==> config.mk <==
export PLATFORM = asap7
export DESIGN_NAME = cla_pipelined_adder
export DESIGN_NICKNAME = d
export VERILOG_FILES = /design/src/rtl/cla_pipelined_adder.sv
export SDC_FILE = /design/constraint.sdc
export NUM_CORES = 1
export LEC_CHECK = 0
export ABC_CLOCK_PERIOD_IN_PS = 1080
export BUFFER_PORTS_ARGS = -buffer_cell BUFx3_ASAP7_75t_R
export CAP_MARGIN = 40
export CORE_UTILIZATION = 64
export CORNER = BC
export CTS_BUF_LIST = BUFx8_ASAP7_75t_R
export CTS_CLUSTER_DIAMETER = 25
export DETAILED_ROUTE_END_ITERATION = 12
export PLACE_DENSITY = 0.94
export SETUP_SLACK_MARGIN = 5.0
export SYNTH_ARGS = -nofsm -noshare
export SYNTH_HDL_FRONTEND = slang
export SYNTH_SLANG_ARGS = --single-unit
==> constraint.sdc <==
# times in ps, capacitances in fF
create_clock -name clk -period 1080 [get_ports clk]
set_clock_uncertainty 5 [all_clocks]
set_input_delay 108 -clock clk [delete_from_list [all_inputs] [get_ports clk]]
set_output_delay 108 -clock clk [all_outputs]
set_load 3 [all_outputs]
==> src/rtl/cla_pipelined_adder.sv <==
// -----------------------------------------------------------------------------
// cla_pipelined_adder
//
// Pipelined carry-lookahead adder/subtractor. The WIDTH-bit operation is cut
// into STAGES equal slices. Each slice is a block CLA built from 4-bit groups
// plus a lookahead carry unit. The slice carry-out is registered into the next
// slice. Upper operand slices are skewed forward and finished result slices
// are deskewed forward, so one beat per cycle flows through with latency
// STAGES. A valid/ready handshake stalls the whole pipe as one unit.
//
// Ports
//   clk        rising-edge clock
//   rst_n      asynchronous active-low reset
//   in_valid   operand beat valid          in_ready   beat accepted this cycle
//   a, b       operands (WIDTH)            cin        carry-in / borrow-in
//   sub        0: a+b+cin, 1: a-b-cin
//   out_valid  result valid                out_ready  consumer takes result
//   sum        result (mod 2^WIDTH)        cout       carry out (NOT borrow)
//   ovf        signed overflow             zero       sum == 0
//   p_all      full-width block propagate  g_all      full-width block generate
//
// WIDTH must be a multiple of 4*STAGES; GROUP must be 4.
// -----------------------------------------------------------------------------
module cla_pipelined_adder #(
  parameter int WIDTH  = 32,
  parameter int STAGES = 2,
  parameter int GROUP  = 4
) (
  input  logic             clk,
  input  logic             rst_n,
  input  logic             in_valid,
  output logic             in_ready,
  input  logic [WIDTH-1:0] a,
  input  logic [WIDTH-1:0] b,
  input  logic             cin,
  input  logic             sub,
  output logic             out_valid,
  input  logic             out_ready,
  output logic [WIDTH-1:0] sum,
  output logic             cout,
  output logic             ovf,
  output logic             zero,
  output logic             p_all,
  output logic             g_all
);

  localparam int SW = WIDTH / STAGES;  // slice width
  localparam int NG = SW / GROUP;      // 4-bit CLA groups per slice

  // One slice of block CLA. Returns {G, P, carry_out, sum[SW-1:0]}.
  // G/P describe the slice alone (independent of ci).
  function automatic logic [SW+2:0] slice_cla(input logic [SW-1:0] x,
                                              input logic [SW-1:0] y,
                                              input logic          ci);
    logic [SW-1:0] p;
    logic [SW-1:0] g;
    logic [SW-1:0] s;
    logic [NG-1:0] gp;
    logic [NG-1:0] gg;
    logic [NG:0]   gc;
    logic [3:0]    gpv;
    logic [3:0]    ggv;
    logic [3:0]    c;
    logic          t;
    logic          pp;
    p  = x ^ y;
    g  = x & y;
    gp = '0;
    gg = '0;
    s  = '0;
    // Group propagate / generate.
    for (int j = 0; j < NG; j++) begin
      gpv   = p[j*4 +: 4];
      ggv   = g[j*4 +: 4];
      gp[j] = &gpv;
      gg[j] = ggv[3] | (gpv[3] & ggv[2]) | (gpv[3] & gpv[2] & ggv[1]) |
              (gpv[3] & gpv[2] & gpv[1] & ggv[0]);
    end
    // Lookahead carry unit: each group carry-in as a sum of products of the
    // group P/G terms, so no carry ripples between groups.
    gc[0] = ci;
    for (int j = 0; j < NG; j++) begin
      t  = 1'b0;
      pp = 1'b1;
      for (int i = j; i >= 0; i--) begin
        t  = t | (gg[i] & pp);
        pp = pp & gp[i];
      end
      gc[j+1] = t | (pp & ci);
    end
    // In-group carries and sum bits.
    for (int j = 0; j < NG; j++) begin
      gpv  = p[j*4 +: 4];
      ggv  = g[j*4 +: 4];
      c[0] = gc[j];
      c[1] = ggv[0] | (gpv[0] & gc[j]);
      c[2] = ggv[1] | (gpv[1] & ggv[0]) | (gpv[1] & gpv[0] & gc[j]);
      c[3] = ggv[2] | (gpv[2] & ggv[1]) | (gpv[2] & gpv[1] & ggv[0]) |
             (gpv[2] & gpv[1] & gpv[0] & gc[j]);
      s[j*4 +: 4] = gpv ^ c;
    end
    // Slice generate, without the carry-in.
    t  = 1'b0;
    pp = 1'b1;
    for (int i = NG - 1; i >= 0; i--) begin
      t  = t | (gg[i] & pp);
      pp = pp & gp[i];
    end
    return {t, &gp, gc[NG], s};
  endfunction

  logic             en;
  logic [WIDTH-1:0] beff;
  logic             ceff;

  // Subtraction as a + ~b + ~cin; cout is then the inverted borrow.
  assign beff     = sub ? ~b : b;
  assign ceff     = sub ? ~cin : cin;
  // The whole pipe advances together; a full output that is not taken freezes it.
  assign en       = out_ready | ~out_valid;
  assign in_ready = en;

  for (genvar gi = 0; gi < STAGES; gi++) begin : g_stage
    logic [SW-1:0]         a_s;
    logic [SW-1:0]         b_s;
    logic                  c_s;
    logic                  v_s;
    logic [SW+2:0]         cla_w;
    logic [SW-1:0]         s_w;
    logic                  co_w;
    logic                  p_w;
    logic                  g_w;
    logic [(gi+1)*SW-1:0]  res_d;
    logic [(gi+1)*SW-1:0]  res_q;
    logic [gi:0]           p_d;
    logic [gi:0]           g_d;
    logic                  c_q;
    logic                  v_q;

    assign cla_w = slice_cla(a_s, b_s, c_s);
    assign s_w   = cla_w[SW-1:0];
    assign co_w  = cla_w[SW];
    assign p_w   = cla_w[SW+1];
    assign g_w   = cla_w[SW+2];

    if (gi == 0) begin : g_head
      assign a_s   = a[SW-1:0];
      assign b_s   = beff[SW-1:0];
      assign c_s   = ceff;
      assign v_s   = in_valid;
      assign res_d = s_w;
      assign p_d   = p_w;
      assign g_d   = g_w;
    end else begin : g_body
      assign a_s   = g_stage[gi-1].g_fwd.a_up_q[SW-1:0];
      assign b_s   = g_stage[gi-1].g_fwd.b_up_q[SW-1:0];
      assign c_s   = g_stage[gi-1].c_q;
      assign v_s   = g_stage[gi-1].v_q;
      // Lower result slices ride along so all bits leave together.
      assign res_d = {s_w, g_stage[gi-1].res_q};
      assign p_d   = {p_w, g_stage[gi-1].g_fwd.p_q};
      assign g_d   = {g_w, g_stage[gi-1].g_fwd.g_q};
    end

    always_ff @(posedge clk or negedge rst_n) begin
      if (!rst_n) begin
        v_q   <= 1'b0;
        c_q   <= 1'b0;
        res_q <= '0;
      end else if (en) begin
        v_q   <= v_s;
        c_q   <= co_w;
        res_q <= res_d;
      end
    end

    // Operand skew and slice P/G history for the stages still to come.
    if (gi < STAGES - 1) begin : g_fwd
      localparam int UW = WIDTH - (gi + 1) * SW;
      logic [UW-1:0] a_up_d;
      logic [UW-1:0] b_up_d;
      logic [UW-1:0] a_up_q;
      logic [UW-1:0] b_up_q;
      logic [gi:0]   p_q;
      logic [gi:0]   g_q;

      if (gi == 0) begin : g_src_in
        assign a_up_d = a[WIDTH-1:SW];
        assign b_up_d = beff[WIDTH-1:SW];
      end else begin : g_src_prev
        assign a_up_d = g_stage[gi-1].g_fwd.a_up_q[UW+SW-1:SW];
        assign b_up_d = g_stage[gi-1].g_fwd.b_up_q[UW+SW-1:SW];
      end

      always_ff @(posedge clk or negedge rst_n) begin
        if (!rst_n) begin
          a_up_q <= '0;
          b_up_q <= '0;
          p_q    <= '0;
          g_q    <= '0;
        end else if (en) begin
          a_up_q <= a_up_d;
          b_up_q <= b_up_d;
          p_q    <= p_d;
          g_q    <= g_d;
        end
      end
    end

    // Last slice: flags are formed here and registered alongside the sum.
    if (gi == STAGES - 1) begin : g_tail
      logic ovf_d;
      logic ovf_q;
      logic zero_d;
      logic zero_q;
      logic pall_d;
      logic pall_q;
      logic gall_d;
      logic gall_q;

      // Carry into the MSB is recovered from its sum bit: s = a ^ b ^ c.
      assign ovf_d  = (s_w[SW-1] ^ a_s[SW-1] ^ b_s[SW-1]) ^ co_w;
      assign zero_d = ~|res_d;
      assign pall_d = &p_d;

      always_comb begin
        gall_d = 1'b0;
        for (int i = 0; i < STAGES; i++) begin
          gall_d = g_d[i] | (p_d[i] & gall_d);
        end
      end

      always_ff @(posedge clk or negedge rst_n) begin
        if (!rst_n) begin
          ovf_q  <= 1'b0;
          zero_q <= 1'b0;
          pall_q <= 1'b0;
          gall_q <= 1'b0;
        end else if (en) begin
          ovf_q  <= ovf_d;
          zero_q <= zero_d;
          pall_q <= pall_d;
          gall_q <= gall_d;
        end
      end

      assign out_valid = v_q;
      assign sum       = res_q;
      assign cout      = c_q;
      assign ovf       = ovf_q;
      assign zero      = zero_q;
      assign p_all     = pall_q;
      assign g_all     = gall_q;
    end
  end

endmodule

# Word level (Yosys, flattened, before mapping)

Cells that the tools add are included.
Widths: inputs -> output; s select.

Word-level logic and storage cells: 286
Bits of input ports: 70
Output and inout bits: 39
Register bits after elaboration: 90

Multiplexer cells: 2
Reduce and logical (&&, ||, !) cells: 13
Bitwise logic cells: 257

Operator list:

| kind              | number |
|---|---|
| $and 1x1->1       | 145 |
| $or 1x1->1        | 94 |
| $and 16x16->16    | 2 |
| $mux 32           | 1 |
| $not 32->32       | 1 |
| $reduce_and 16->1 | 2 |
| $reduce_and 4->1  | 8 |
| $reduce_or 32->1  | 1 |
| $xor 16x16->16    | 2 |
| $xor 4x4->4       | 8 |
| $reduce_and 17->1 | 1 |
| $xor 1x1->1       | 3 |
| $not 1->1         | 2 |
| $logic_not 1->1   | 1 |
| $mux 1            | 1 |

# Depth between registers and ports, before layout

Gate-level depths: netlist of run 1.

Depth after elaboration: 15
Gate-level depth with buffers: 17
Depth with buffers taken out: 14

# Worst setup path after synthesis of run 1

Ideal clock, no wire load.

Kind: input-to-reg
From: input a[5]
To: register g_stage[0].res_q[15]
Data required time: 1060.3 ps
Path buffers: 2
Data arrival time: 384.9 ps
Stages on the path: 16
Setup time: 14.7 ps
Slack: 675.3 ps
Cell sequence: BUFx6f > OA211x2 > AO21x1 > OA22x2 > OR3x1 > OA211x2 > AO21x1 > BUFx6f > AO21x2 > FAx1 > INVx1 > AND2x2 > MAJx2 > NOR2x1 > XNOR2x2 > AO21x1

Cells in the longest elaborated chain, start to end: 11
Elaborated cells between the ends (all ways): 19
Those cells by class: 18 x bitwise; 1 x reduce/logical

RTL lines:

| element                                                 | line   | source |
|---|---|---|
| from (decl)                                             | 33     | `input logic [WIDTH-1:0] a,` |
| $and 16x16->16 / $xor 16x16->16 (equally long branches) | 67, 66 |  |
| $and 1x1->1, on equally long branches                   | 76, 77 |  |
| $or 1x1->1 / $and 1x1->1 (equally long branches)        | 76, 77 |  |
| $or 1x1->1                                              | 76     | `gg[j] = ggv[3] \| (gpv[3] & ggv[2]) \| (gpv[3] & gpv[2] & ggv[1]) \|` |
| $and 1x1->1                                             | 86     | `t = t \| (gg[i] & pp);` |
| $or 1x1->1 (2 in series)                                | 86     |  |
| $or 1x1->1 (*)                                          | 89     | `gc[j+1] = t \| (pp & ci);` |
| $and 1x1->1 (*)                                         | 99     | `(gpv[2] & gpv[1] & gpv[0] & gc[j]);` |
| $or 1x1->1 (*)                                          | 98     | `c[3] = ggv[2] \| (gpv[2] & ggv[1]) \| (gpv[2] & gpv[1] & ggv[0]) \|` |
| $xor 4x4->4 (*)                                         | 100    | `s[j*4 +: 4] = gpv ^ c;` |
| to (signal assigned)                                    | 173    | `res_q <= res_d;` |
| to (decl)                                               | 134    | `logic [(gi+1)*SW-1:0] res_q;` |

Every way passes the cells marked *; elsewhere a longest branch is shown, timed or not.
A chain may end at the register's enable or synchronous reset.

# Final worst setup path of run 1

From: input sub
To: register g_stage[0].res_q[15]

Cells in the longest elaborated chain, start to end: 13
Elaborated cells between the ends (all ways): 48
Those cells by class: 2 x mux; 43 x bitwise; 3 x reduce/logical

RTL lines:

| element                                                 | line   | source |
|---|---|---|
| from (decl)                                             | 36     | `input logic sub,` |
| $mux 32                                                 | 117    | `assign beff = sub ? ~b : b;` |
| $xor 16x16->16 / $and 16x16->16 (equally long branches) | 66, 67 |  |
| $and 1x1->1, on equally long branches                   | 76, 77 |  |
| $or 1x1->1 (tied with other cells)                      | 76     |  |
| $or 1x1->1 / $and 1x1->1 (equally long branches)        | 76, 77 |  |
| $or 1x1->1                                              | 76     |  |
| $and 1x1->1                                             | 86     |  |
| $or 1x1->1 (2 in series)                                | 86     |  |
| $or 1x1->1                                              | 89     |  |
| $and 1x1->1                                             | 99     |  |
| $or 1x1->1                                              | 98     |  |
| $xor 4x4->4 (*)                                         | 100    |  |

Marked as above.

==> run metrics, run 1 <==
Die H 14.0 µm; Max VDD drop 1470 µV; Pre-antenna DRT Iters 4; Finish-stage setup viols 0; area leader, netlist DFFASRHQNx1; crit-path most repeated cell AO21x1; Remaining DRCs 0; sequential area share after synthesis 0.369; startpoint types primary input; CTS Hold Bufs 0; Max-Cap Viols 0; setup TNS 0 ps; Netlist cell types 37; largest net degree at the start of global routing 60; R2R setup slack just under 700 ps; TritonCTS clock tree done; FFs w/ async S/R, synth 1.00; GR Overflow Total 0; Nets a little over 900; clk buf depth 2; Post-DP Area 107 µm²; IO Count 109; RePlAce Congestion 0.571; RR Startpoint g_stage[0].g_fwd.a_up_q[0]; share of cells above drive strength 1 0.406; first-pass GRT wire length about 2800 µm; R2R depth 13; commonest non-fill, non-tap cell in the layout BUFx3; f_max 2.13 GHz; area of the mapped netlist 92.6 µm²; Critical Path Max Stage Delay 51 ps; synth top area cells DFFASRHQNx1, XOR2x2, AO21x1, XNOR2x2, NOR2x1; hold-critical path depth 1; Final Critical Period 470 ps; P&R area growth vs syn 17.6%; gate count of the mapped netlist 656; CP arrival 492 ps; hold path startpoint g_stage[0].v_q; post-CTS sizing 0; r2r endpoint zero; worst setup margin 610 ps; Final ANT Viol Nets 0; synthesized area per cell roughly 0.14 µm²; final slew viol count 0; vias 6480; root buffer cell BUFx8; Initial Util 0.650; leakage power between 60 and 70 nW; slowest CP cell INVx1; commonest cells after routing, fill and taps aside BUFx3, DFFASRHQNx1, TIEHIx1, AO21x1, INVx1; vias per inst 6.99; row count 44; drt first-iter violations between 150 and 200; CP Cell Sequence BUFx3 -> INVx1 -> AO21x1 -> OA22x2 -> OR3x1 -> OA211x2 -> AO21x1 -> AO21x2 -> FAx1 -> INVx1 -> AND2x2 -> MAJx2 -> NOR2x1 -> XNOR2x2 -> AO21x1; Hold Path End out_valid; H-tree depth 3; P per Cell Area 5140 mW/mm²; top cell type's share of synthesized area 0.369; CP max FO 53; # fillers between 600 and 700; yosys warns 1; gr usage total 0.110; HPWL after DPL 1360 µm; number of synthesized register bits 90; RSZ-0062 raised after global routing no; core area between 100 and 150 µm²; drt total wl 1740 µm; TritonCTS Buffers 9; final instance area 109 µm²; clock-pin slew on the worst setup and hold paths between 10 and 15 ps; drt wl/cell 1.88 µm; die area 197 µm²; Slew HR 0.530; number of global-route vias before repair 6157; Crit path required time 1102 ps; outcome finished, final reports clean; worst skew pair latency 42 ps; clock net sink count 90; # diodes 0; top_reg_cell synth DFFASRHQNx1; Port Buf Inserts 108; DIE WIDTH 14.0 µm; CP Capture Type register; postcts setup bufs 0; Final Hold Vio Count 0; HP Class reg2reg; WS Path Type in2reg; worst slack at placement 580 ps; worst slew pin tran 150 ps; Final Cycle Share 0.435
how the worst max path moves through the flow:
stage	endpoint	slack, ps	startpoint
after CTS	g_stage[0].res_q[15]	621	sub
after global routing	g_stage[0].res_q[15]	605	sub
after detailed placement	g_stage[0].res_q[15]	580	sub
after global placement	g_stage[0].res_q[15]	585	sub
after floorplan	g_stage[0].res_q[15]	675	a[5]
final	g_stage[0].res_q[15]	610	sub
sequential cells by signal, summed over array words and instances (netlist names), 16 cells and up:
register	cells
g_stage.res_q	16
g_stage.g_fwd.b_up_q	16
g_stage.g_fwd.a_up_q	16
sum	32
routing by layer:
layer  up-vias  track usage  routed length (µm)
M2        3537        0.243                 567
M6           0            0                   0
M1        2404            -                   -
M3         463        0.231                 904
M5           0       0.0357                  75
M4          76       0.0246                 195
M7           -            0                   0
critical path: cells and delay by family:
family,cells,cell delay [ps]
AO/OA/AOI/OAI,6,143
buffers and inverters,3,112
AND/OR/NAND/NOR,3,45
adder cells (fa/ha/maj),2,44
XOR/XNOR,1,21
metrics by stage:
stage	util	hold WS (ps)	cells	power, mW
floorplan	-	31.9	745	0.406
global placement	0.743	32.9	908	0.465
detailed placement	0.749	33.5	911	0.471
CTS	0.764	33.6	927	0.559
global route	0.764	34.1	927	0.575
finish	0.764	33.5	927	0.560
synth_stat cells (18+ instances only):
master and n:
OA211x2 18, MAJx2 27, OA21x2 38, DFFASRHQNx1 90, XOR2x2 55, NOR2x1 49, BUFx2 26, AND2x2 23
AO21x1 79, NAND2x1 40, XNOR2x2 36, INVx1 75
layout make-up:
class,count,area (µm²),area share
Multi-Input combinational cell,456,52.4,0.481
Sequential cell,90,34.1,0.313
Timing Repair Buffer,112,10.4,0.0956
Tie cell,90,3.94,0.0362
Inverter,75,3.31,0.0304
Tap cell,88,2.57,0.0236
Clock buffer,10,1.75,0.0161
Clock inverter,6,0.408,0.00375
kinds of logic after synthesis:
family / Yosys count / synth area share
AOI/OAI and AO/OA: 172 / 0.193
and+or+nand+nor: 154 / 0.152
adders and majority gates: 36 / 0.0581
buffers and inverters: 109 / 0.0654
other: 1 / 0.000472
xor gates and xnor gates: 94 / 0.163
DFF: 90 / 0.369
power by group:
part | switching (mW) | internal [mW] | total, mW | leakage [nW]
clock network | 0.0446 | 0.0443 | 0.0889 | 1.78
registers | 0.0318 | 0.164 | 0.195 | 10.6
logic | 0.126 | 0.149 | 0.275 | 48.7
total | 0.203 | 0.357 | 0.560 | 61.0
No activity file was read; power rests on OpenSTA's default activity.
==> inputs of run 2 (changes only) <==
Settings changed: ABC_CLOCK_PERIOD_IN_PS 1080 to 380, CORE_UTILIZATION 64 to 54, PLACE_DENSITY 0.94 to 0.86.
Clock period 1080 ps to 380 ps, I/O delays scaled along.
==> run 2 against run 1 <==
  * The flow now finishes with violations (slew limit)
  * Core utilization down 11 points
  * Global-route usage down 2.1 points
  * Critical path depth decreased by 1
  * Combinational power increased to 2.9 times the previous value
  * Design area grew 1.1%
  * Power increased to 2.9 times the previous value
  * Count of clock-buffer cells in the layout grew 3
==> run metrics, run 2 (synthesis gave the netlist of run 1 again) <==
outcome finished with violations (was finished, final reports clean); failing checks slew limit; drt total wl 1630 µm (was 1740 µm); Nets 924 (was 913); clock share of power 0.174 (was 0.159); f_max 2.74 GHz; share of cells above drive strength 1 0.416 (was 0.406); Max VDD drop 4780 µV (was 1470 µV); combinational share of power 0.489 (was 0.492); Max-Cap Viols 0 (unchanged); gr usage total 0.0887 (was 0.110); clock net sink count 90 (unchanged); setup TNS 0 ps (unchanged); CP arrival 385 ps (was 492 ps); number of global-route vias before repair 5795 (was 6157); Switch Pwr 561 µW (was 203 µW); vias 6300 (was 6480); post-CTS sizing 0 (unchanged); drt first-iter violations 174 (was 199); DIE WIDTH 15.1 µm (was 14.0 µm); commonest cells after routing, fill and taps aside BUFx3, DFFASRHQNx1, TIEHIx1, AO21x1, INVx1 (unchanged); final slew viol count 45 (was 0); Pre-antenna DRT Iters 4 (unchanged); P&R area growth vs syn 18.9% (was 17.6%); Crit path required time 400 ps (was 1102 ps); row count 48 (was 44); sequential group share of total power 0.338 (was 0.349); WS Path Type reg2reg (was in2reg); Final Hold Vio Count 0 (unchanged); CP max FO 3 (was 53); Final Cycle Share 0.961; Initial Util 0.549 (was 0.650); largest net degree at the start of global routing 106 (was 60); Die H 15.1 µm (was 14.0 µm); leakage power 61.7 nW (was 61.0 nW); root buffer cell BUFx8 (unchanged); RSZ-0062 raised after global routing no (unchanged); # diodes 0 (unchanged); CP Cell Sequence XOR2x2 -> NAND2x1 -> OA21x2 -> OA21x2 -> OAI21x1 -> INVx1 -> FAx1 -> BUFx3 -> NOR2x1 -> AND5x1 -> NAND2x1 -> OR5x1 -> OR5x1 -> OAI22x1 (was BUFx3 -> INVx1 -> AO21x1 -> OA22x2 -> OR3x1 -> OA211x2 -> AO21x1 -> AO21x2 -> FAx1 -> INVx1 -> AND2x2 -> MAJx2 -> NOR2x1 -> XNOR2x2 -> AO21x1); Final Critical Period roughly 370 ps; postcts setup bufs 0 (unchanged); sw frac 0.347 (was 0.362); cell-internal power 1.06 mW (was 357 µW); first-pass GRT wire length 2680 µm (was 2840 µm); clock-pin slew on the worst setup and hold paths 15 ps (was 13 ps); drt wl/cell 1.72 µm (was 1.88 µm); Slew HR -0.130 (was 0.530); slowest CP cell DFFASRHQNx1 (was INVx1); H-tree depth 3 (unchanged); Finish-stage setup viols 0 (unchanged); TritonCTS clock tree done (unchanged); startpoint types register (was primary input); die area 228 µm² (was 197 µm²); RePlAce Congestion 0.553 (was 0.571); TritonCTS Buffers 9 (unchanged); Hold Slack 1.64 ps (was 33.5 ps); worst slew pin tran 362 ps (was 150 ps); GR Overflow Total 0 (unchanged); worst skew pair latency 42 ps (about the same); CTS Hold Bufs 0 (unchanged); Remaining DRCs 0 (unchanged); commonest non-fill, non-tap cell in the layout BUFx3 (unchanged); Final ANT Viol Nets 0 (unchanged); CP Capture Type register (unchanged); # fillers 904 (was 667); number of flip-flops under the largest register name 32 (unchanged); vias per inst 6.66 (was 6.99); clk buf depth 2 (unchanged); Critical Path Max Stage Delay 52 ps (was 51 ps); HPWL after DPL 1290 µm (was 1360 µm); R2R setup slack 15 ps (was 680 ps); HP Class in2reg (was reg2reg); core area 169 µm² (was 142 µm²); Port Buf Inserts 108 (unchanged); P per Cell Area 14700 mW/mm² (was 5140 mW/mm²); IO Count 109 (unchanged)
[run 2: cell types whose count changed in the layout (fill, tap and decap cells not counted), sizes merged]
cell,before,now
INV,81,78
BUF,122,136
[run 2: power by group through the flow]
stage | clock network, mW | registers [mW] | logic [mW]
final | 0.281 | 0.546 | 0.791
after global routing | 0.294 | 0.553 | 0.821
after CTS | 0.283 | 0.547 | 0.784
after detailed placement | 0 | 0.554 | 0.782
after global placement | 0 | 0.553 | 0.774
after floorplan | 0 | 0.547 | 0.606
[run 2: cell type report]
| cell class | count | area [µm²] | share of cell area |
|---|---|---|---|
| Clock buffer | 13 | 2.27 | 0.0207 |
| Clock inverter | 3 | 0.233 | 0.00212 |
| Timing Repair Buffer | 123 | 11.1 | 0.100 |
| Tie cell | 90 | 3.94 | 0.0358 |
| Inverter | 75 | 3.31 | 0.0301 |
| Tap cell | 96 | 2.80 | 0.0254 |
| Sequential cell | 90 | 34.1 | 0.310 |
| Multi-Input combinational cell | 456 | 52.4 | 0.476 |
[run 2: per-stage QoR]
| step | std cells | worst slack, ps | power [mW] | util | cell area, µm² |
|---|---|---|---|---|---|
| 2_1_floorplan | 745 | 20.2 | 1.15 | - | 96.5 |
| 3_3_place_gp | 926 | 15.5 | 1.33 | 0.634 | 107 |
| 3_5_place_dp | 927 | 10.5 | 1.34 | 0.636 | 107 |
| 4_1_cts | 943 | 12.9 | 1.61 | 0.651 | 110 |
| 5_1_grt | 946 | 8.02 | 1.67 | 0.653 | 110 |
| 6_report | 946 | 14.9 | 1.62 | 0.653 | 110 |
[run 2: worst paths after layout]
kind / start / to / cells past startpoint
min: a[24] / g_stage[0].g_fwd.a_up_q[8] / 2
max: g_stage[0].g_fwd.a_up_q[3] / zero / 14
min in group asynchronous: rst_n / sum[4] / 1
max in group asynchronous: rst_n / g_stage[0].g_fwd.a_up_q[1] / 2
min reg2reg: g_stage[0].v_q / out_valid / 1
max reg2reg: g_stage[0].g_fwd.a_up_q[3] / zero / 14
[run 2: worst max-delay path, delay by kind of cell (launching register included)]
kind	cells	cell delay (ps)
buf+inv	2	33
simple gates	6	123
fa+ha+maj	1	33
flops	1	52
compound gates	4	68
xor+xnor	1	33
[run 2: per-layer routing]
metal  routed length [µm]  track usage  part of all wire  up-vias
M7                      0            0                 0        -
M3                    743        0.162              0.46      385
M2                    633        0.219              0.39     3423
M4                    176       0.0264              0.11       67
M6                      0            0                 0        0
M1                      -            -                 -     2425
M5                     74       0.0303             0.045        0
